This design was run with modified .lib files in place of the original ASAP7 PDK's. Gate delays, capacitances and power were changed (see the excerpt below), so these are not the results of the original ASAP7. The PDK's .lef, .gds and wire RC files are unchanged.

--- src/rtl/monostable_nch.sv ---
// Multi-channel retriggerable monostable with synchronised dual-edge trigger.
// Define MONO_RETRIG_EN to reload the width counter on a trigger while ACTIVE.
module monostable_nch #(
  parameter int CH = 2,
  parameter int CW = 16
) (
  input  logic             CLK,
  input  logic             RD,
  input  logic [CH-1:0]    TRP,
  input  logic [CH-1:0]    TRN,
  input  logic [CH-1:0]    CLRN,
  input  logic [CH*CW-1:0] PW,
  output logic [CH-1:0]    Q,
  output logic [CH-1:0]    Qnot,
  output logic [CH-1:0]    DONE
);

  typedef enum logic {
    IDLE,
    ACTIVE
  } state_e;

  localparam logic [CW-1:0] ONE = CW'(1);

  for (genvar i = 0; i < CH; i++) begin : g_ch
    logic          p1_q, p2_q, p3_q;
    logic          n1_q, n2_q, n3_q;
    state_e        state_q, state_d;
    logic [CW-1:0] cnt_q, cnt_d;
    logic          done_q, done_d;
    logic [CW-1:0] pw;
    logic          trig;
    logic          fire;

    assign pw   = PW[i*CW +: CW];
    assign trig = (p2_q & ~p3_q & n2_q)
                | (~n2_q & n3_q & ~p2_q);
    assign fire = trig & (pw != '0);

    // TRN chain idles high so a release never fakes a falling edge
    always_ff @(posedge CLK or negedge RD) begin
      if (!RD) begin
        p1_q <= 1'b0;
        p2_q <= 1'b0;
        p3_q <= 1'b0;
        n1_q <= 1'b1;
        n2_q <= 1'b1;
        n3_q <= 1'b1;
      end else begin
        p1_q <= TRP[i];
        p2_q <= p1_q;
        p3_q <= p2_q;
        n1_q <= TRN[i];
        n2_q <= n1_q;
        n3_q <= n2_q;
      end
    end

    always_ff @(posedge CLK or negedge RD) begin
      if (!RD) begin
        state_q <= IDLE;
        cnt_q   <= '0;
        done_q  <= 1'b0;
      end else begin
        state_q <= state_d;
        cnt_q   <= cnt_d;
        done_q  <= done_d;
      end
    end

    always_comb begin
      state_d = state_q;
      cnt_d   = cnt_q;
      done_d  = 1'b0;
      if (!CLRN[i]) begin
        state_d = IDLE;
        cnt_d   = '0;
      end else begin
        unique case (state_q)
          IDLE: begin
            if (fire) begin
              state_d = ACTIVE;
              cnt_d   = pw - ONE;
            end
          end
          ACTIVE: begin
`ifdef MONO_RETRIG_EN
            if (fire) begin
              cnt_d = pw - ONE;
            end else if (cnt_q != '0) begin
              cnt_d = cnt_q - ONE;
            end
`else
            if (cnt_q != '0) begin
              cnt_d = cnt_q - ONE;
            end
`endif
            else begin
              state_d = IDLE;
              done_d  = 1'b1;
            end
          end
          default: begin
            state_d = IDLE;
          end
        endcase
      end
    end

    assign Q[i]    = (state_q == ACTIVE);
    assign DONE[i] = done_q;
  end

  assign Qnot = ~Q;

endmodule

--- config.mk ---
export PLATFORM = asap7
export DESIGN_NAME = monostable_nch
export DESIGN_NICKNAME = d
export VERILOG_FILES = /design/src/rtl/monostable_nch.sv
export SDC_FILE = /design/constraint.sdc
export NUM_CORES = 1
export LEC_CHECK = 0
export BC_NLDM_LIB_FILES = /design/modified/asap7sc7p5t_AO_RVT_FF_nldm_211120.lib /design/modified/asap7sc7p5t_INVBUF_RVT_FF_nldm_220122.lib /design/modified/asap7sc7p5t_OA_RVT_FF_nldm_211120.lib /design/modified/asap7sc7p5t_SIMPLE_RVT_FF_nldm_211120.lib /design/modified/asap7sc7p5t_SEQ_RVT_FF_nldm_220123.lib
export BUFFER_PORTS_ARGS = -buffer_cell BUFx2_ASAP7_75t_R
export CAP_MARGIN = 0
export CORE_MARGIN = 0.5
export CORE_UTILIZATION = 40
export CORNER = BC
export DETAILED_ROUTE_END_ITERATION = 12
export GPL_TIMING_DRIVEN = 0
export PLACE_DENSITY = 0.74
export RECOVER_POWER = 100
export SLEW_MARGIN = 40
export SYNTH_ARGS = -nofsm -noshare
export SYNTH_HDL_FRONTEND = slang
export SYNTH_SLANG_ARGS = --single-unit
--- constraint.sdc ---
# times in ps, capacitances in fF
create_clock -name CLK -period 180 [get_ports CLK]
set_clock_uncertainty 15 [all_clocks]
set_input_delay 18 -clock CLK [delete_from_list [all_inputs] [get_ports CLK]]
set_output_delay 18 -clock CLK [all_outputs]
set_load 1 [all_outputs]
--- asap7_excerpts/config.mk ---
# Excerpt of asap7/config.mk
# The design's config.mk overrides what is set with ?=.
export DONT_USE_CELLS          = *x1p*_ASAP7* *xp*_ASAP7*
export DONT_USE_CELLS          += SDF* ICG*
export MIN_ROUTING_LAYER       ?= M2
export MIN_CLK_ROUTING_LAYER   ?= M4
export MAX_ROUTING_LAYER       ?= M7
--- asap7_excerpts/tech.lef ---
# Excerpt of asap7/lef/asap7_tech_1x_201209.lef
LAYER M2
  TYPE ROUTING ;
  DIRECTION HORIZONTAL ;
  WIDTH 0.018 ;
  PITCH 0.045 0.036 ;
END M2
LAYER M3
  TYPE ROUTING ;
  DIRECTION VERTICAL ;
  PITCH 0.036 ;
  WIDTH 0.018 ;
END M3
LAYER M4
  TYPE ROUTING ;
  DIRECTION HORIZONTAL ;
  PITCH 0.048 ;
  WIDTH 0.024 ;
END M4
LAYER M5
  TYPE ROUTING ;
  DIRECTION VERTICAL ;
  PITCH 0.048 ;
  WIDTH 0.024 ;
END M5
LAYER M6
  TYPE ROUTING ;
  DIRECTION HORIZONTAL ;
  PITCH 0.064 ;
  WIDTH 0.032 ;
END M6
LAYER M7
  TYPE ROUTING ;
  DIRECTION VERTICAL ;
  PITCH 0.064 ;
  WIDTH 0.032 ;
  TYPE ROUTING ;
  DIRECTION VERTICAL ;
END M7
# Excerpt of asap7/lef/asap7sc7p5t_28_R_1x_220121a.lef
SITE asap7sc7p5t
  CLASS CORE ;
  SIZE 0.054 BY 0.270 ;
END asap7sc7p5t
--- asap7_excerpts/setRC.tcl ---
# Excerpt of asap7/setRC.tcl
# kohm/um and fF/um, for estimates until the routed wires are extracted.
set_layer_rc -layer M2 -resistance 4.62311E-02 -capacitance 1.84542E-01
set_layer_rc -layer M3 -resistance 3.63251E-02 -capacitance 1.53955E-01
set_layer_rc -layer M4 -resistance 2.03083E-02 -capacitance 1.89434E-01
set_layer_rc -layer M5 -resistance 1.93005E-02 -capacitance 1.71593E-01
set_layer_rc -layer M6 -resistance 1.18619E-02 -capacitance 1.76146E-01
set_layer_rc -layer M7 -resistance 1.25311E-02 -capacitance 1.47030E-01
set_wire_rc -signal -resistance 3.23151E-02 -capacitance 1.73323E-01
set_wire_rc -clock -resistance 5.13971E-02 -capacitance 1.44549E-01
--- asap7_excerpts/modified/cells.lib ---
/* Modified .lib (not the original ASAP7 values) */
/* An excerpt, not the whole library; the values are the modified ones that the flow read. It holds,
   for a selection of cell families, the type with the most instances after synthesis of run 1. Some
   cells of the worst setup path after synthesis of run 1 are included. Some of that path's arcs
   have their delay table, with only the index points near the path's slews and loads. Where several
   tables fit an arc's edges, the slowest sets its delay; tables that set no delay on this path are
   left out. Further tables are examples, with their first few index points only. Units and nominal
   conditions, the same in each file, are given once. Other cells, attributes and tables are
   omitted. */
/* /design/modified/asap7sc7p5t_AO_RVT_FF_nldm_211120.lib (modified) */
library (asap7sc7p5t_AO_RVT_FF_nldm_211120) {
  delay_model : table_lookup;
  capacitive_load_unit (1,ff);
  leakage_power_unit : "1pW";
  time_unit : "1ps";
  voltage_unit : "1V";
  nom_voltage : 0.77;
  lu_table_template (delay_template_7x7_x1) {
    variable_1 : input_net_transition;
    variable_2 : total_output_net_capacitance;
  }
  cell (AO21x1_ASAP7_75t_R) {
    area : 0.08748;
    leakage_power () {
      value : 79.5546;
    }
    pin (Y) {
      direction : output;
      function : "(A1 * A2) + (B)";
      timing () {
        related_pin : "A1";
        timing_sense : positive_unate;
        timing_type : combinational;
        cell_rise (delay_template_7x7_x1) {
          index_1 ("5, 10");
          index_2 ("0.72, 1.44");
          values ( \
            "10.3366, 12.2435", \
            "11.0726, 12.9826" \
          );
        }
      }
    }
    pin (A1) {
      direction : input;
      capacitance : 0.427806;
    }
    pin (A2) {
      direction : input;
      capacitance : 0.437579;
    }
    pin (B) {
      direction : input;
      capacitance : 0.437779;
    }
  }
}
/* /design/modified/asap7sc7p5t_INVBUF_RVT_FF_nldm_220122.lib (modified) */
library (asap7sc7p5t_INVBUF_RVT_FF_nldm_211120) {
  lu_table_template (delay_template_7x7_x1) {
    variable_1 : input_net_transition;
    variable_2 : total_output_net_capacitance;
  }
  cell (BUFx2_ASAP7_75t_R) {
    area : 0.0729;
    leakage_power () {
      value : 144.384;
    }
    pin (Y) {
      direction : output;
      function : "A";
      timing () {
        related_pin : "A";
        timing_sense : positive_unate;
        timing_type : combinational;
        cell_fall (delay_template_7x7_x1) {
          index_1 ("5, 10, 20");
          index_2 ("1.44, 2.88, 5.76, 11.52");
          values ( \
            "10.1803, 11.8602, 14.76, 20.0359", \
            "11.4251, 13.1063, 15.9838, 21.2581", \
            "13.8005, 15.4883, 18.3679, 23.6102" \
          );
        }
      }
    }
    pin (A) {
      direction : input;
      capacitance : 0.530879;
    }
  }
  cell (INVx1_ASAP7_75t_R) {
    area : 0.04374;
    leakage_power () {
      value : 35.2255;
    }
    pin (Y) {
      direction : output;
      function : "!A";
      timing () {
        related_pin : "A";
        timing_sense : negative_unate;
        timing_type : combinational;
        cell_fall (delay_template_7x7_x1) {
          index_1 ("40, 80");
          index_2 ("0.72, 1.44");
          values ( \
            "5.98465, 8.33069", \
            "7.4279, 10.576" \
          );
        }
      }
    }
    pin (A) {
      direction : input;
      capacitance : 0.546973;
    }
  }
}
/* /design/modified/asap7sc7p5t_OA_RVT_FF_nldm_211120.lib (modified) */
library (asap7sc7p5t_OA_RVT_FF_nldm_211120) {
  lu_table_template (delay_template_7x7_x1) {
    variable_1 : input_net_transition;
    variable_2 : total_output_net_capacitance;
  }
  power_lut_template (power_template_7x7_x1) {
    variable_1 : input_transition_time;
    variable_2 : total_output_net_capacitance;
  }
  cell (OA21x2_ASAP7_75t_R) {
    area : 0.10206;
    pin (Y) {
      direction : output;
      function : "(A1 * B) + (A2 * B)";
      timing () {
        related_pin : "A2";
        timing_sense : positive_unate;
        timing_type : combinational;
        cell_rise (delay_template_7x7_x1) {
          index_1 ("5, 10");
          index_2 ("1.44, 2.88, 5.76");
          values ( \
            "9.58501, 11.1848, 13.9386", \
            "10.4533, 12.0529, 14.8036" \
          );
        }
      }
    }
    pin (A1) {
      direction : input;
      capacitance : 0.562705;
    }
    pin (A2) {
      direction : input;
      capacitance : 0.590126;
    }
    pin (B) {
      direction : input;
      capacitance : 0.579052;
    }
  }
  cell (OAI22x1_ASAP7_75t_R) {
    area : 0.1458;
    leakage_power () {
      value : 232.951;
    }
    pin (Y) {
      direction : output;
      function : "(!A1 * !A2) + (!B1 * !B2)";
      internal_power () {
        related_pin : "B2";
        when : "(!A1 * A2 * !B1)";
        rise_power (power_template_7x7_x1) {
          index_1 ("5, 10");
          index_2 ("0.72, 1.44, 2.88");
          values ( \
            "0.504092, 0.50543, 0.508642", \
            "0.495454, 0.495867, 0.501509" \
          );
        }
      }
    }
    pin (A1) {
      direction : input;
      capacitance : 1.08985;
    }
    pin (A2) {
      direction : input;
      capacitance : 1.21502;
    }
    pin (B1) {
      direction : input;
      capacitance : 1.00499;
    }
    pin (B2) {
      direction : input;
      capacitance : 1.13683;
    }
  }
}
/* /design/modified/asap7sc7p5t_SIMPLE_RVT_FF_nldm_211120.lib (modified) */
library (asap7sc7p5t_SIMPLE_RVT_FF_nldm_250407) {
  lu_table_template (delay_template_7x7) {
    variable_1 : input_net_transition;
    variable_2 : total_output_net_capacitance;
  }
  power_lut_template (power_template_7x7) {
    variable_1 : input_transition_time;
    variable_2 : total_output_net_capacitance;
  }
  cell (AND3x1_ASAP7_75t_R) {
    area : 0.08748;
    cell_leakage_power : 100.592;
    leakage_power () {
      value : 100.592;
    }
    pin (Y) {
      direction : output;
      function : "(A * B * C)";
    }
    pin (A) {
      direction : input;
      capacitance : 0.489991;
    }
    pin (B) {
      direction : input;
      capacitance : 0.459335;
    }
    pin (C) {
      direction : input;
      capacitance : 0.484063;
    }
  }
  cell (AND5x1_ASAP7_75t_R) {
    area : 0.11664;
    pin (Y) {
      direction : output;
      function : "(A * B * C * D * E)";
      timing () {
        related_pin : "E";
        timing_sense : positive_unate;
        timing_type : combinational;
        cell_rise (delay_template_7x7) {
          index_1 ("10, 20");
          index_2 ("5.76, 11.52");
          values ( \
            "30.728, 41.8662", \
            "31.4365, 42.5741" \
          );
        }
      }
    }
    pin (A) {
      direction : input;
      capacitance : 0.424336;
    }
    pin (B) {
      direction : input;
      capacitance : 0.390779;
    }
    pin (C) {
      direction : input;
      capacitance : 0.389719;
    }
    pin (D) {
      direction : input;
      capacitance : 0.389478;
    }
    pin (E) {
      direction : input;
      capacitance : 0.420304;
    }
  }
  cell (NAND2x1_ASAP7_75t_R) {
    area : 0.08748;
    cell_leakage_power : 83.9762;
    leakage_power () {
      value : 83.9762;
    }
    pin (Y) {
      direction : output;
      function : "(!A) + (!B)";
      timing () {
        related_pin : "A";
        timing_sense : negative_unate;
        timing_type : combinational;
        cell_rise (delay_template_7x7) {
          index_1 ("5, 10, 20");
          index_2 ("0.72, 1.44, 2.88");
          values ( \
            "4.96316, 6.24461, 8.73555", \
            "6.01215, 7.30125, 9.80915", \
            "7.86835, 9.40218, 12.009" \
          );
        }
      }
    }
    pin (A) {
      direction : input;
      capacitance : 0.917133;
    }
    pin (B) {
      direction : input;
      capacitance : 0.918467;
    }
  }
  cell (NOR2x1_ASAP7_75t_R) {
    area : 0.08748;
    cell_leakage_power : 67.8919;
    leakage_power () {
      value : 67.8919;
    }
    pin (Y) {
      direction : output;
      function : "(!A * !B)";
      timing () {
        related_pin : "A";
        timing_sense : negative_unate;
        timing_type : combinational;
        cell_rise (delay_template_7x7) {
          index_1 ("5, 10, 20, 40");
          index_2 ("0.72, 1.44, 2.88");
          values ( \
            "4.8051, 6.14292, 8.75952", \
            "5.6682, 7.04872, 9.67841", \
            "6.78015, 8.42611, 11.3481", \
            "8.27449, 10.2997, 13.7956" \
          );
        }
      }
    }
    pin (A) {
      direction : input;
      capacitance : 0.860658;
    }
    pin (B) {
      direction : input;
      capacitance : 0.87231;
    }
  }
  cell (OR3x1_ASAP7_75t_R) {
    area : 0.08748;
    cell_leakage_power : 68.4383;
    leakage_power () {
      value : 68.4383;
    }
    pin (Y) {
      direction : output;
      function : "(A) + (B) + (C)";
      timing () {
        related_pin : "A";
        timing_sense : positive_unate;
        timing_type : combinational;
        cell_rise (delay_template_7x7) {
          index_1 ("5, 10, 20");
          index_2 ("0.72, 1.44, 2.88");
          values ( \
            "10.5847, 12.7901, 16.9237", \
            "12.0757, 14.2839, 18.4256", \
            "14.1124, 16.3524, 20.5508" \
          );
        }
      }
    }
    pin (A) {
      direction : input;
      capacitance : 0.45105;
    }
    pin (B) {
      direction : input;
      capacitance : 0.423099;
    }
    pin (C) {
      direction : input;
      capacitance : 0.445925;
    }
  }
  cell (TIEHIx1_ASAP7_75t_R) {
    area : 0.04374;
    cell_leakage_power : 1.28862;
    leakage_power () {
      value : 1.28862;
    }
    pin (H) {
      direction : output;
      function : "1";
    }
  }
  cell (XNOR2x2_ASAP7_75t_R) {
    area : 0.16038;
    cell_leakage_power : 191.413;
    leakage_power () {
      value : 191.413;
    }
    pin (Y) {
      direction : output;
      function : "(A * B) + (!A * !B)";
      timing () {
        related_pin : "B";
        timing_sense : negative_unate;
        timing_type : combinational;
        when : "!A";
        cell_fall (delay_template_7x7) {
          index_1 ("5, 10");
          index_2 ("1.44, 2.88");
          values ( \
            "21.6128, 23.8961", \
            "22.6689, 24.9477" \
          );
        }
      }
      internal_power () {
        related_pin : "B";
        rise_power (power_template_7x7) {
          index_1 ("5, 10");
          index_2 ("1.44, 2.88");
          values ( \
            "1.24282, 1.26244", \
            "1.23095, 1.24939" \
          );
        }
      }
    }
    pin (A) {
      direction : input;
      capacitance : 0.865792;
    }
    pin (B) {
      direction : input;
      capacitance : 0.811472;
    }
  }
}
/* /design/modified/asap7sc7p5t_SEQ_RVT_FF_nldm_220123.lib (modified) */
library (asap7sc7p5t_SEQ_RVT_FF_nldm_220123) {
  lu_table_template (delay_template_7x7) {
    variable_1 : input_net_transition;
    variable_2 : total_output_net_capacitance;
  }
  power_lut_template (passive_power_template_7x1) {
    variable_1 : input_transition_time;
  }
  cell (DFFASRHQNx1_ASAP7_75t_R) {
    area : 0.37908;
    leakage_power () {
      value : 215.458;
    }
    pin (QN) {
      direction : output;
      function : "IQN";
      timing () {
        related_pin : "CLK";
        timing_sense : non_unate;
        timing_type : rising_edge;
        cell_rise (delay_template_7x7) {
          index_1 ("5, 10, 20");
          index_2 ("1.44, 2.88, 5.76");
          values ( \
            "44.5234, 50.9359, 61.5817", \
            "46.2011, 52.6167, 63.2603", \
            "49.1801, 55.5952, 66.2421" \
          );
        }
      }
    }
    pin (CLK) {
      direction : input;
      capacitance : 0.477994;
      internal_power () {
        when : "(!D * !RESETN * !SETN * !QN)";
        rise_power (passive_power_template_7x1) {
          index_1 ("5, 10, 20");
          values ( \
            "0.444885, 0.438448, 0.432213" \
          );
        }
      }
    }
    pin (D) {
      direction : input;
      capacitance : 0.592258;
    }
    pin (RESETN) {
      direction : input;
      capacitance : 0.762764;
    }
    pin (SETN) {
      direction : input;
      capacitance : 1.10624;
    }
    ff (IQN,IQNN) {
      clear : "!SETN";
      clocked_on : "CLK";
      next_state : "!D";
      preset : "!RESETN";
    }
  }
}
(results with the modified .lib)
The excerpt's cells in the synthesized netlist of run 1
{"lib_cell": "DFFASRHQNx1", "count": 48, "total_area_um2": 18.196}
{"lib_cell": "AO21x1", "count": 32, "total_area_um2": 2.799}
{"lib_cell": "INVx1", "count": 31, "total_area_um2": 1.356}
{"lib_cell": "NAND2x1", "count": 28, "total_area_um2": 2.449}
{"lib_cell": "BUFx2", "count": 25, "total_area_um2": 1.822}
{"lib_cell": "OAI22x1", "count": 24, "total_area_um2": 3.499}
{"lib_cell": "NOR2x1", "count": 24, "total_area_um2": 2.100}
{"lib_cell": "XNOR2x2", "count": 22, "total_area_um2": 3.528}
{"lib_cell": "AND3x1", "count": 17, "total_area_um2": 1.487}
{"lib_cell": "OA21x2", "count": 16, "total_area_um2": 1.633}
{"lib_cell": "OR3x1", "count": 14, "total_area_um2": 1.225}
{"lib_cell": "AND5x1", "count": 4, "total_area_um2": 0.467}
{"lib_cell": "TIEHIx1", "count": 1, "total_area_um2": 0.044}
{"lib_cell": "types not in the excerpt (21)", "count": 68, "total_area_um2": 7.611}
{"lib_cell": "total", "count": 354, "total_area_um2": 48.216}

Worst setup path after synthesis of run 1, arc by arc
Ideal clock, no wire load.
{"block": "synth_launch", "path_kind": "reg-to-reg", "launch_clk_at_ps": 0.0}
{"lib_cell": "DFFASRHQNx1", "pins": "CLK to QN", "edges": "rise to rise", "input_transition_ps": 0.0, "fanout": 6, "load_cap_fF": 4.50, "cell_delay_ps": 55.3, "t_out_ps": 55.3}
{"lib_cell": "INVx1", "pins": "A to Y", "edges": "rise to fall", "input_transition_ps": 40.3, "fanout": 2, "load_cap_fF": 0.99, "cell_delay_ps": 6.9, "t_out_ps": 62.1}
{"lib_cell": "BUFx2", "pins": "A to Y", "edges": "fall to fall", "input_transition_ps": 8.7, "fanout": 10, "load_cap_fF": 5.53, "cell_delay_ps": 15.4, "t_out_ps": 77.6}
{"lib_cell": "NOR2x1", "pins": "A to Y", "edges": "fall to rise", "input_transition_ps": 12.7, "fanout": 2, "load_cap_fF": 0.98, "cell_delay_ps": 6.5, "t_out_ps": 84.1}
{"lib_cell": "OA21x2", "pins": "A2 to Y", "edges": "rise to rise", "input_transition_ps": 7.6, "fanout": 1, "load_cap_fF": 0.53, "cell_delay_ps": 9.0, "t_out_ps": 93.1}
{"lib_cell": "BUFx2", "pins": "A to Y", "edges": "rise to rise", "input_transition_ps": 3.8, "fanout": 10, "load_cap_fF": 6.30, "cell_delay_ps": 14.9, "t_out_ps": 108.0}
{"lib_cell": "AND3x1", "pins": "C to Y", "edges": "rise to rise", "input_transition_ps": 16.4, "fanout": 1, "load_cap_fF": 0.53, "cell_delay_ps": 12.5, "t_out_ps": 120.5}
{"lib_cell": "BUFx2", "pins": "A to Y", "edges": "rise to rise", "input_transition_ps": 5.7, "fanout": 8, "load_cap_fF": 5.07, "cell_delay_ps": 14.0, "t_out_ps": 134.6}
{"lib_cell": "AND5x1", "pins": "E to Y", "edges": "rise to rise", "input_transition_ps": 13.7, "fanout": 1, "load_cap_fF": 0.81, "cell_delay_ps": 21.4, "t_out_ps": 156.0}
{"lib_cell": "XNOR2x2", "pins": "B to Y", "edges": "rise to fall", "input_transition_ps": 9.0, "fanout": 1, "load_cap_fF": 1.21, "cell_delay_ps": 22.1, "t_out_ps": 178.1}
{"lib_cell": "OAI22x1", "pins": "A2 to Y", "edges": "fall to rise", "input_transition_ps": 7.1, "fanout": 1, "load_cap_fF": 0.59, "cell_delay_ps": 4.8, "t_out_ps": 182.9}
{"block": "synth_path_end", "arrival_time_ps": 182.9, "required_time_ps": 148.4, "slack_ps": -34.5}

(results with the modified .lib)
==> impl_metrics.env, run 1 <==
export IMPL_outcome="finished with violations"
export IMPL_failed_checks="setup timing"
export IMPL_row_count=40
export IMPL_core_region_area_um2=117.8
export IMPL_synth_largest_type_area_fraction=0.3774
export IMPL_drc=0
export IMPL_yosysUniqueCellTypes=34
export IMPL_area_growth_pct=43.09
export IMPL_cell_type_group_with_the_largest_total_delay_on_the_critical_path="simple AND/OR/NAND/NOR gates"
export IMPL_cp_slowest_stage_delay_ps=50
export IMPL_cts_buffer_depth=2
export IMPL_clock_slew_at_reported_path_ffs_ps=16
export IMPL_power_share_clock=0.195
export IMPL_die_y_um=11.98
export IMPL_rr_worst_depth=7
export IMPL_synth_sequential_area_ratio=0.3774
export IMPL_synthDominantAreaCellType="DFFASRHQNx1_ASAP7_75t_R"
export IMPL_worstSetupEndpointType="register"
export IMPL_track_usage=0.09639
export IMPL_first_global_vias=4013
export IMPL_vias=4113
export IMPL_power_switching_share=0.2933
export IMPL_die_area_um2=143.5
export IMPL_io_pin_count=46
export IMPL_timing_hold_worst_class="in2reg"
export IMPL_dpl_worst_slack_ps=-33.49
export IMPL_power_sequential_fraction=0.378
export IMPL_dpl_hpwl_um=718.8
export IMPL_route_detailed_wl_per_inst_um=1.704
export IMPL_worst_endpoint_arrival_ps=211
export IMPL_leakage_nw=57.06
export IMPL_tightest_slew_ps=64.62
export IMPL_cts_made_buffers=5
export IMPL_drtAntennaViolNets=0
export IMPL_clock_tree_from_tritoncts="built"
export IMPL_power_combinational_fraction=0.427
export IMPL_clock_latency_ps=33
export IMPL_clock_sinks=48
export IMPL_worst_path_max_fanout=6
export IMPL_initial_standard_cell_utilization_of_the_core=0.4093
export IMPL_min_period_over_period=1.156
export IMPL_power_report_internal_total_mw=0.8630
export IMPL_path_depth=7
export IMPL_synth_avg_cell_area_um2=0.1362
export IMPL_total_routed_length_um=1109
export IMPL_max_cap_viol_count=0
export IMPL_synth_top_cells_by_area="DFFASRHQNx1_ASAP7_75t_R, XNOR2x2_ASAP7_75t_R, OAI22x1_ASAP7_75t_R"
export IMPL_cts_root_buffer="BUFx4_ASAP7_75t_R"
export IMPL_most_frequent_cell_after_synthesis="DFFASRHQNx1_ASAP7_75t_R"
export IMPL_timing_critical_path_from_type="register"
export IMPL_ys_warnings_count=1
export IMPL_path_cells="BUFx5, OR3x2, AO21x2, AO21x1, OR5x1, XNOR2x1, OAI22x1"
export IMPL_antennaDiodeCount=0
export IMPL_syn_instance_count=354
export IMPL_grt_first_pass_wirelength_um=1845
export IMPL_finalNetCount=610
export IMPL_power_net_switching_mw=0.3582
export IMPL_h_tree_depth=2
export IMPL_slew_headroom=0.7981
export IMPL_die_x_extent_um=11.98
export IMPL_port_buffers=45
export IMPL_finalHoldViolations=0
export IMPL_vias_per_cell=6.318
export IMPL_pin_count_of_the_biggest_net_entering_global_routing=26
export IMPL_max_freq_mhz=4805
export IMPL_crit_path_top_delay_cell="DFFASRHQNx1_ASAP7_75t_R"
export IMPL_synth_common_cells="DFFASRHQNx1_ASAP7_75t_R, AO21x1_ASAP7_75t_R, INVx1_ASAP7_75t_R"
export IMPL_synth_async_sr_flop_share=1.000
export IMPL_fin_worst_hold_slack_ps=0.9308
export IMPL_grt_setup_unrepaired="yes"
export IMPL_timing_critical_path_buf_inv=1
export IMPL_report_final_slew_viol_count=0
export IMPL_critical_path_required_ps=183
export IMPL_final_setup_worst_slack_ps=-28.10
export IMPL_min_path_cells=5
export IMPL_drt_initial_drc_count=74
export IMPL_power_density_mw_per_mm2=17700
export IMPL_setup_violations=30
export IMPL_synth_top_flop_cell="DFFASRHQNx1_ASAP7_75t_R"
export IMPL_gp_congestion=0.5300
export IMPL_finalCriticalPeriod_ps=208.1
export IMPL_drive_above_1_share=0.4886
export IMPL_ys_seq_elements=48
export IMPL_drt_pass1_iter_count=4
export IMPL_setup_worst_path_class="reg2reg"
export IMPL_max_vdd_ir_drop_mv=6.167
export IMPL_mappedNetlistArea_um2=48.22
export IMPL_grt_remaining_overflow=0
[power by group through the flow]
stage | clock, mW | combinational [mW] | sequential, mW
5_1_grt | 0.254 | 0.541 | 0.464
4_1_cts | 0.243 | 0.486 | 0.463
3_3_place_gp | 0 | 0.364 | 0.477
2_1_floorplan | 0 | 0.300 | 0.472
6_report | 0.238 | 0.522 | 0.462
3_5_place_dp | 0 | 0.366 | 0.478
[metrics by stage]
stage / instances / utilization / setup TNS, ps / power (mW) / area [um2]
floorplan: 401 / - / -316.3 / 0.7711 / 51.18
global placement: 526 / 0.4821 / -564.1 / 0.8408 / 56.79
detailed placement: 526 / 0.4821 / -565.2 / 0.8440 / 56.79
CTS: 640 / 0.5723 / -301.0 / 1.192 / 67.42
global route: 651 / 0.5856 / -452.9 / 1.259 / 68.99
finish: 651 / 0.5856 / -334.0 / 1.221 / 68.99
[cell type report]
type,count,area (um2)
fill,557,48.81
buffer,22,2.420
inverter,32,1.429
multi-input combinational,246,27.66
tie,48,2.100
sequential,48,18.20
tap,80,2.333
timing repair buffer,167,14.08
clock buffer,8,0.7727
[registers in the layout (all words and copies together) (netlist names)]
name and count:
g_ch.cnt_q 32, g_ch.done_q 2, g_ch.n1_q 2, g_ch.n2_q 2
g_ch.n3_q 2, g_ch.p1_q 2, g_ch.p2_q 2, g_ch.p3_q 2
g_ch.state_q 2
[worst reg2reg max path, delay by kind of cell (launching register included)]
kind	cells	stage delay, ps
simple gates	2	58
flops	1	50
compound gates	3	37
xor+xnor	1	16
buf+inv	1	18
[worst paths after layout]
kind / startpoint / to / slack, ps
setup reg to reg: g_ch[0].state_q$_DFF_PN0_ / g_ch[0].cnt_q[14]$_DFFE_PN0P_ / -28
hold / removal: PW[13] / g_ch[0].cnt_q[13]$_DFFE_PN0P_ / 0.9
min in group asynchronous: RD / g_ch[0].cnt_q[8]$_DFFE_PN0P_ / 3
hold reg to reg: g_ch[1].n1_q$_DFF_PN1_ / g_ch[1].n2_q$_DFF_PN1_ / 16
setup / recovery: g_ch[0].state_q$_DFF_PN0_ / g_ch[0].cnt_q[14]$_DFFE_PN0P_ / -28
max in group asynchronous: RD / g_ch[0].cnt_q[7]$_DFFE_PN0P_ / 98
[routing by layer]
metal  up-vias  global-route usage  routed length (um)  share of wire
M7           -                   0                   0              0
M6           0                   0                   0              0
M5           0             0.01684                  21          0.019
M4          30             0.01632                  93          0.084
M3         229              0.2103                 589           0.53
M2        2253              0.2232                 405           0.37
M1        1601                   -                   -              -
[placed cells by master (no fill, tap or decap), drive strengths merged]
cell / instances
AND2: 11
AND3: 17
AND4: 12
AND5: 4
AO21: 35
AO211: 1
AO22: 1
AO32: 4
AO33: 1
AOI21: 7
AOI211: 1
BUF: 197
DFFASRHQN: 48
INV: 32
NAND2: 28
NOR2: 24
NOR3: 1
OA21: 16
OA211: 3
OAI21: 2
OAI22: 24
OR2: 5
OR3: 16
OR4: 4
OR5: 1
TIEHI: 48
XNOR2: 23
XOR2: 5
[cell families (layout without fill, tap and decap cells)]
kind of cell / Yosys count / in the layout / synth area share
AO/OA/AOI/OAI: 95 / 95 / 0.2238
XOR/XNOR: 28 / 28 / 0.09344
AND/OR/NAND/NOR: 123 / 123 / 0.2331
flip-flops: 48 / 48 / 0.3774
buffers and inverters: 59 / 229 / 0.07136
other: 1 / 48 / 0.0009072
[repair_timing]
action / 4_1_cts / 5_1_grt
resized for setup: 33 / 22
pin swaps: 32 / 25
setup buffers: 42 / 11
hold buffers: 66 / 0
hold endpoints to repair: 80 / 0
gates cloned: 2 / 1
setup endpoints to repair: 31 / 31
Note: power is estimated with default switching activity, not from simulation.
==> inputs of run 2 (changes only) <==
--- a/config.mk
+++ b/config.mk
@@ -9,11 +9,11 @@
 export BUFFER_PORTS_ARGS = -buffer_cell BUFx2_ASAP7_75t_R
 export CAP_MARGIN = 0
 export CORE_MARGIN = 0.5
-export CORE_UTILIZATION = 40
+export CORE_UTILIZATION = 53
 export CORNER = BC
 export DETAILED_ROUTE_END_ITERATION = 12
 export GPL_TIMING_DRIVEN = 0
-export PLACE_DENSITY = 0.74
+export PLACE_DENSITY = 0.9
 export RECOVER_POWER = 100
 export SLEW_MARGIN = 40
 export SYNTH_ARGS = -nofsm -noshare
==> constraint.sdc (replaced) <==
# times in ps, capacitances in fF
create_clock -name CLK -period 175 [get_ports CLK]
set_clock_uncertainty 15 [all_clocks]
set_input_delay 17.5 -clock CLK [delete_from_list [all_inputs] [get_ports CLK]]
set_output_delay 17.5 -clock CLK [all_outputs]
set_load 1 [all_outputs]
(results with the modified .lib)
==> run 2 against run 1 <==
Effect of this change:
- the flow still finishes with violations (setup timing)
- combinational power rose by 6.7%
- first-iteration DRC count is 41% higher
- clock power increased by 15%
- largest power group unchanged
- highest routed layer unchanged
==> impl_metrics.env, run 2 (synthesized netlist as in run 1, its figures left out) <==
export IMPL_grt_first_pass_wirelength_um=2078
export IMPL_drc=0
export IMPL_min_period_over_period=1.222
export IMPL_timing_critical_path_from_type="register"
export IMPL_route_detailed_wl_per_inst_um=2.197
export IMPL_drtAntennaViolNets=0
export IMPL_clock_sinks=48
export IMPL_worst_path_max_fanout=5
export IMPL_drt_pass1_iter_count=4
export IMPL_pin_count_of_the_biggest_net_entering_global_routing=43
export IMPL_setup_worst_path_class="reg2reg"
export IMPL_cell_type_group_with_the_largest_total_delay_on_the_critical_path="simple AND/OR/NAND/NOR gates"
export IMPL_outcome="finished with violations"
export IMPL_die_y_um=10.54
export IMPL_power_density_mw_per_mm2=18830
export IMPL_vias=4675
export IMPL_finalHoldViolations=0
export IMPL_area_growth_pct=44.15
export IMPL_port_buffers=45
export IMPL_die_area_um2=111.0
export IMPL_leakage_nw=57.77
export IMPL_holdPathEnd="g_ch[0].cnt_q[1]$_DFFE_PN0P_"
export IMPL_track_usage=0.1494
export IMPL_initial_standard_cell_utilization_of_the_core=0.5399
export IMPL_min_path_cells=4
export IMPL_finalNetCount=619
export IMPL_failed_checks="setup timing"
export IMPL_clock_tree_from_tritoncts="built"
export IMPL_wl_m4_um=204
export IMPL_antennaDiodeCount=0
export IMPL_drt_initial_drc_count=104
export IMPL_report_final_slew_viol_count=0
export IMPL_crit_path_top_delay_cell="DFFASRHQNx1_ASAP7_75t_R"
export IMPL_timing_critical_path_buf_inv=1
export IMPL_timing_hold_worst_start="PW[1]"
export IMPL_h_tree_depth=2
export IMPL_drive_above_1_share=0.4966
export IMPL_design_power_mw=1.308
export IMPL_rr_worst_depth=7
export IMPL_tightest_slew_ps=123.9
export IMPL_max_vdd_ir_drop_mv=5.885
export IMPL_grt_remaining_overflow=0
export IMPL_worst_endpoint_arrival_ps=219
export IMPL_wirelength_m2_um=392
export IMPL_largest_register="g_ch.cnt_q"
export IMPL_final_cell_mix="BUFx2_ASAP7_75t_R, DFFASRHQNx1_ASAP7_75t_R, TIEHIx1_ASAP7_75t_R, BUFx3_ASAP7_75t_R, AO21x1_ASAP7_75t_R"
export IMPL_dp_cells=516
export IMPL_r2r_setup_slack_ps=-39
export IMPL_reg2reg_to="g_ch[0].cnt_q[14]$_DFFE_PN0P_"
export IMPL_vias_per_cell=7.192
export IMPL_setup_violations=35
export IMPL_max_freq_mhz=4678
export IMPL_io_pin_count=46
export IMPL_gp_congestion=0.5516
export IMPL_fin_worst_hold_slack_ps=0.8015
export IMPL_finalCriticalPeriod_ps=213.8
export IMPL_worstSetupEndpointType="register"
export IMPL_slew_headroom=0.6127
export IMPL_grt_setup_unrepaired="yes"
export IMPL_cts_buffer_depth=2
export IMPL_layout_core_utilization=0.7783
export IMPL_cts_made_buffers=5
export IMPL_core_region_area_um2=89.30
export IMPL_final_setup_worst_slack_ps=-38.77
export IMPL_dpl_hpwl_um=719.8
export IMPL_cts_root_buffer="BUFx2_ASAP7_75t_R"
export IMPL_path_cells="BUFx5, OR3x2, AO21x2, AO21x1, OR5x1, XNOR2x1, OAI22x1"
export IMPL_final_cells=650
export IMPL_first_global_vias=4131
export IMPL_row_count=35
export IMPL_die_x_extent_um=10.54
export IMPL_critical_path_required_ps=181
export IMPL_largest_register_ffs=32
export IMPL_clock_latency_ps=33
export IMPL_timing_hold_worst_class="in2reg"
export IMPL_cp_slowest_stage_delay_ps=55
export IMPL_layout_commonest_cell="BUFx2_ASAP7_75t_R"
export IMPL_max_cap_viol_count=0
export IMPL_clock_slew_at_reported_path_ffs_ps=26
export IMPL_worst_r2r_startpoint="g_ch[0].state_q$_DFF_PN0_"
export IMPL_total_routed_length_um=1428
export IMPL_setup_total_negative_slack_ps=-826.7
export IMPL_m3WireLength_um=767
-- run 2: metrics by stage --
step | setup slack, ps | instance area [um2]
finish | -38.77 | 69.50
global route | -42.69 | 69.50
CTS | -34.02 | 67.83
detailed placement | -40.75 | 56.56
global placement | -37.96 | 56.56
floorplan | -32.00 | 51.23
-- run 2: cell type report --
class	instances	area, um2
tap	70	2.041
buffer	19	2.143
inverter	32	1.429
clock buffer	8	0.8748
tie	48	2.100
fill	354	19.80
sequential	48	18.20
timing repair buffer	179	14.99
multi-input combinational	246	27.73
-- run 2: worst max-delay path by stage --
stage | slack (ps) | depth (start not counted) | start | end
after floorplan | -32 | 9 | g_ch[0].state_q$_DFF_PN0_ | g_ch[0].cnt_q[8]$_DFFE_PN0P_
after global placement | -38 | 9 | g_ch[0].cnt_q[0]$_DFFE_PN0P_ | g_ch[0].cnt_q[8]$_DFFE_PN0P_
after detailed placement | -41 | 9 | g_ch[1].state_q$_DFF_PN0_ | g_ch[1].cnt_q[15]$_DFFE_PN0P_
after CTS | -34 | 9 | g_ch[0].state_q$_DFF_PN0_ | g_ch[0].cnt_q[8]$_DFFE_PN0P_
after global routing | -43 | 7 | g_ch[0].state_q$_DFF_PN0_ | g_ch[0].cnt_q[14]$_DFFE_PN0P_
final | -39 | 7 | g_ch[0].state_q$_DFF_PN0_ | g_ch[0].cnt_q[14]$_DFFE_PN0P_
-- run 2: worst min-delay path, cell delays in order --
cell and delay [ps]:
BUFx2_ASAP7_75t_R 9, XNOR2x2_ASAP7_75t_R 16, AO21x1_ASAP7_75t_R 11, AO21x1_ASAP7_75t_R 12
-- run 2: power by group --
| part | switching, mW | total (mW) | leakage, nW | internal [mW] |
|---|---|---|---|---|
| combinational | 0.227 | 0.557 | 50.8 | 0.330 |
| clock | 0.138 | 0.273 | 1.12 | 0.135 |
| sequential | 0.0374 | 0.479 | 5.87 | 0.441 |
| total | 0.402 | 1.31 | 57.8 | 0.906 |
-- run 2: metal layers --
layer	vias to the layer above	GRT usage	part of all wire
M1	1620	-	-
M2	2451	0.3271	0.27
M6	0	0	0
M3	525	0.3263	0.54
M5	0	0.03867	0.044
M4	79	0.03183	0.14
M7	-	0	0
-- run 2: repair_timing --
item,4_1_cts,5_1_grt
hold endpoints to repair,80,4
setup endpoints to repair,33,33
pin swaps,29,25
gates cloned,3,0
setup buffers,44,13
hold buffers,72,4
resized for setup,27,19
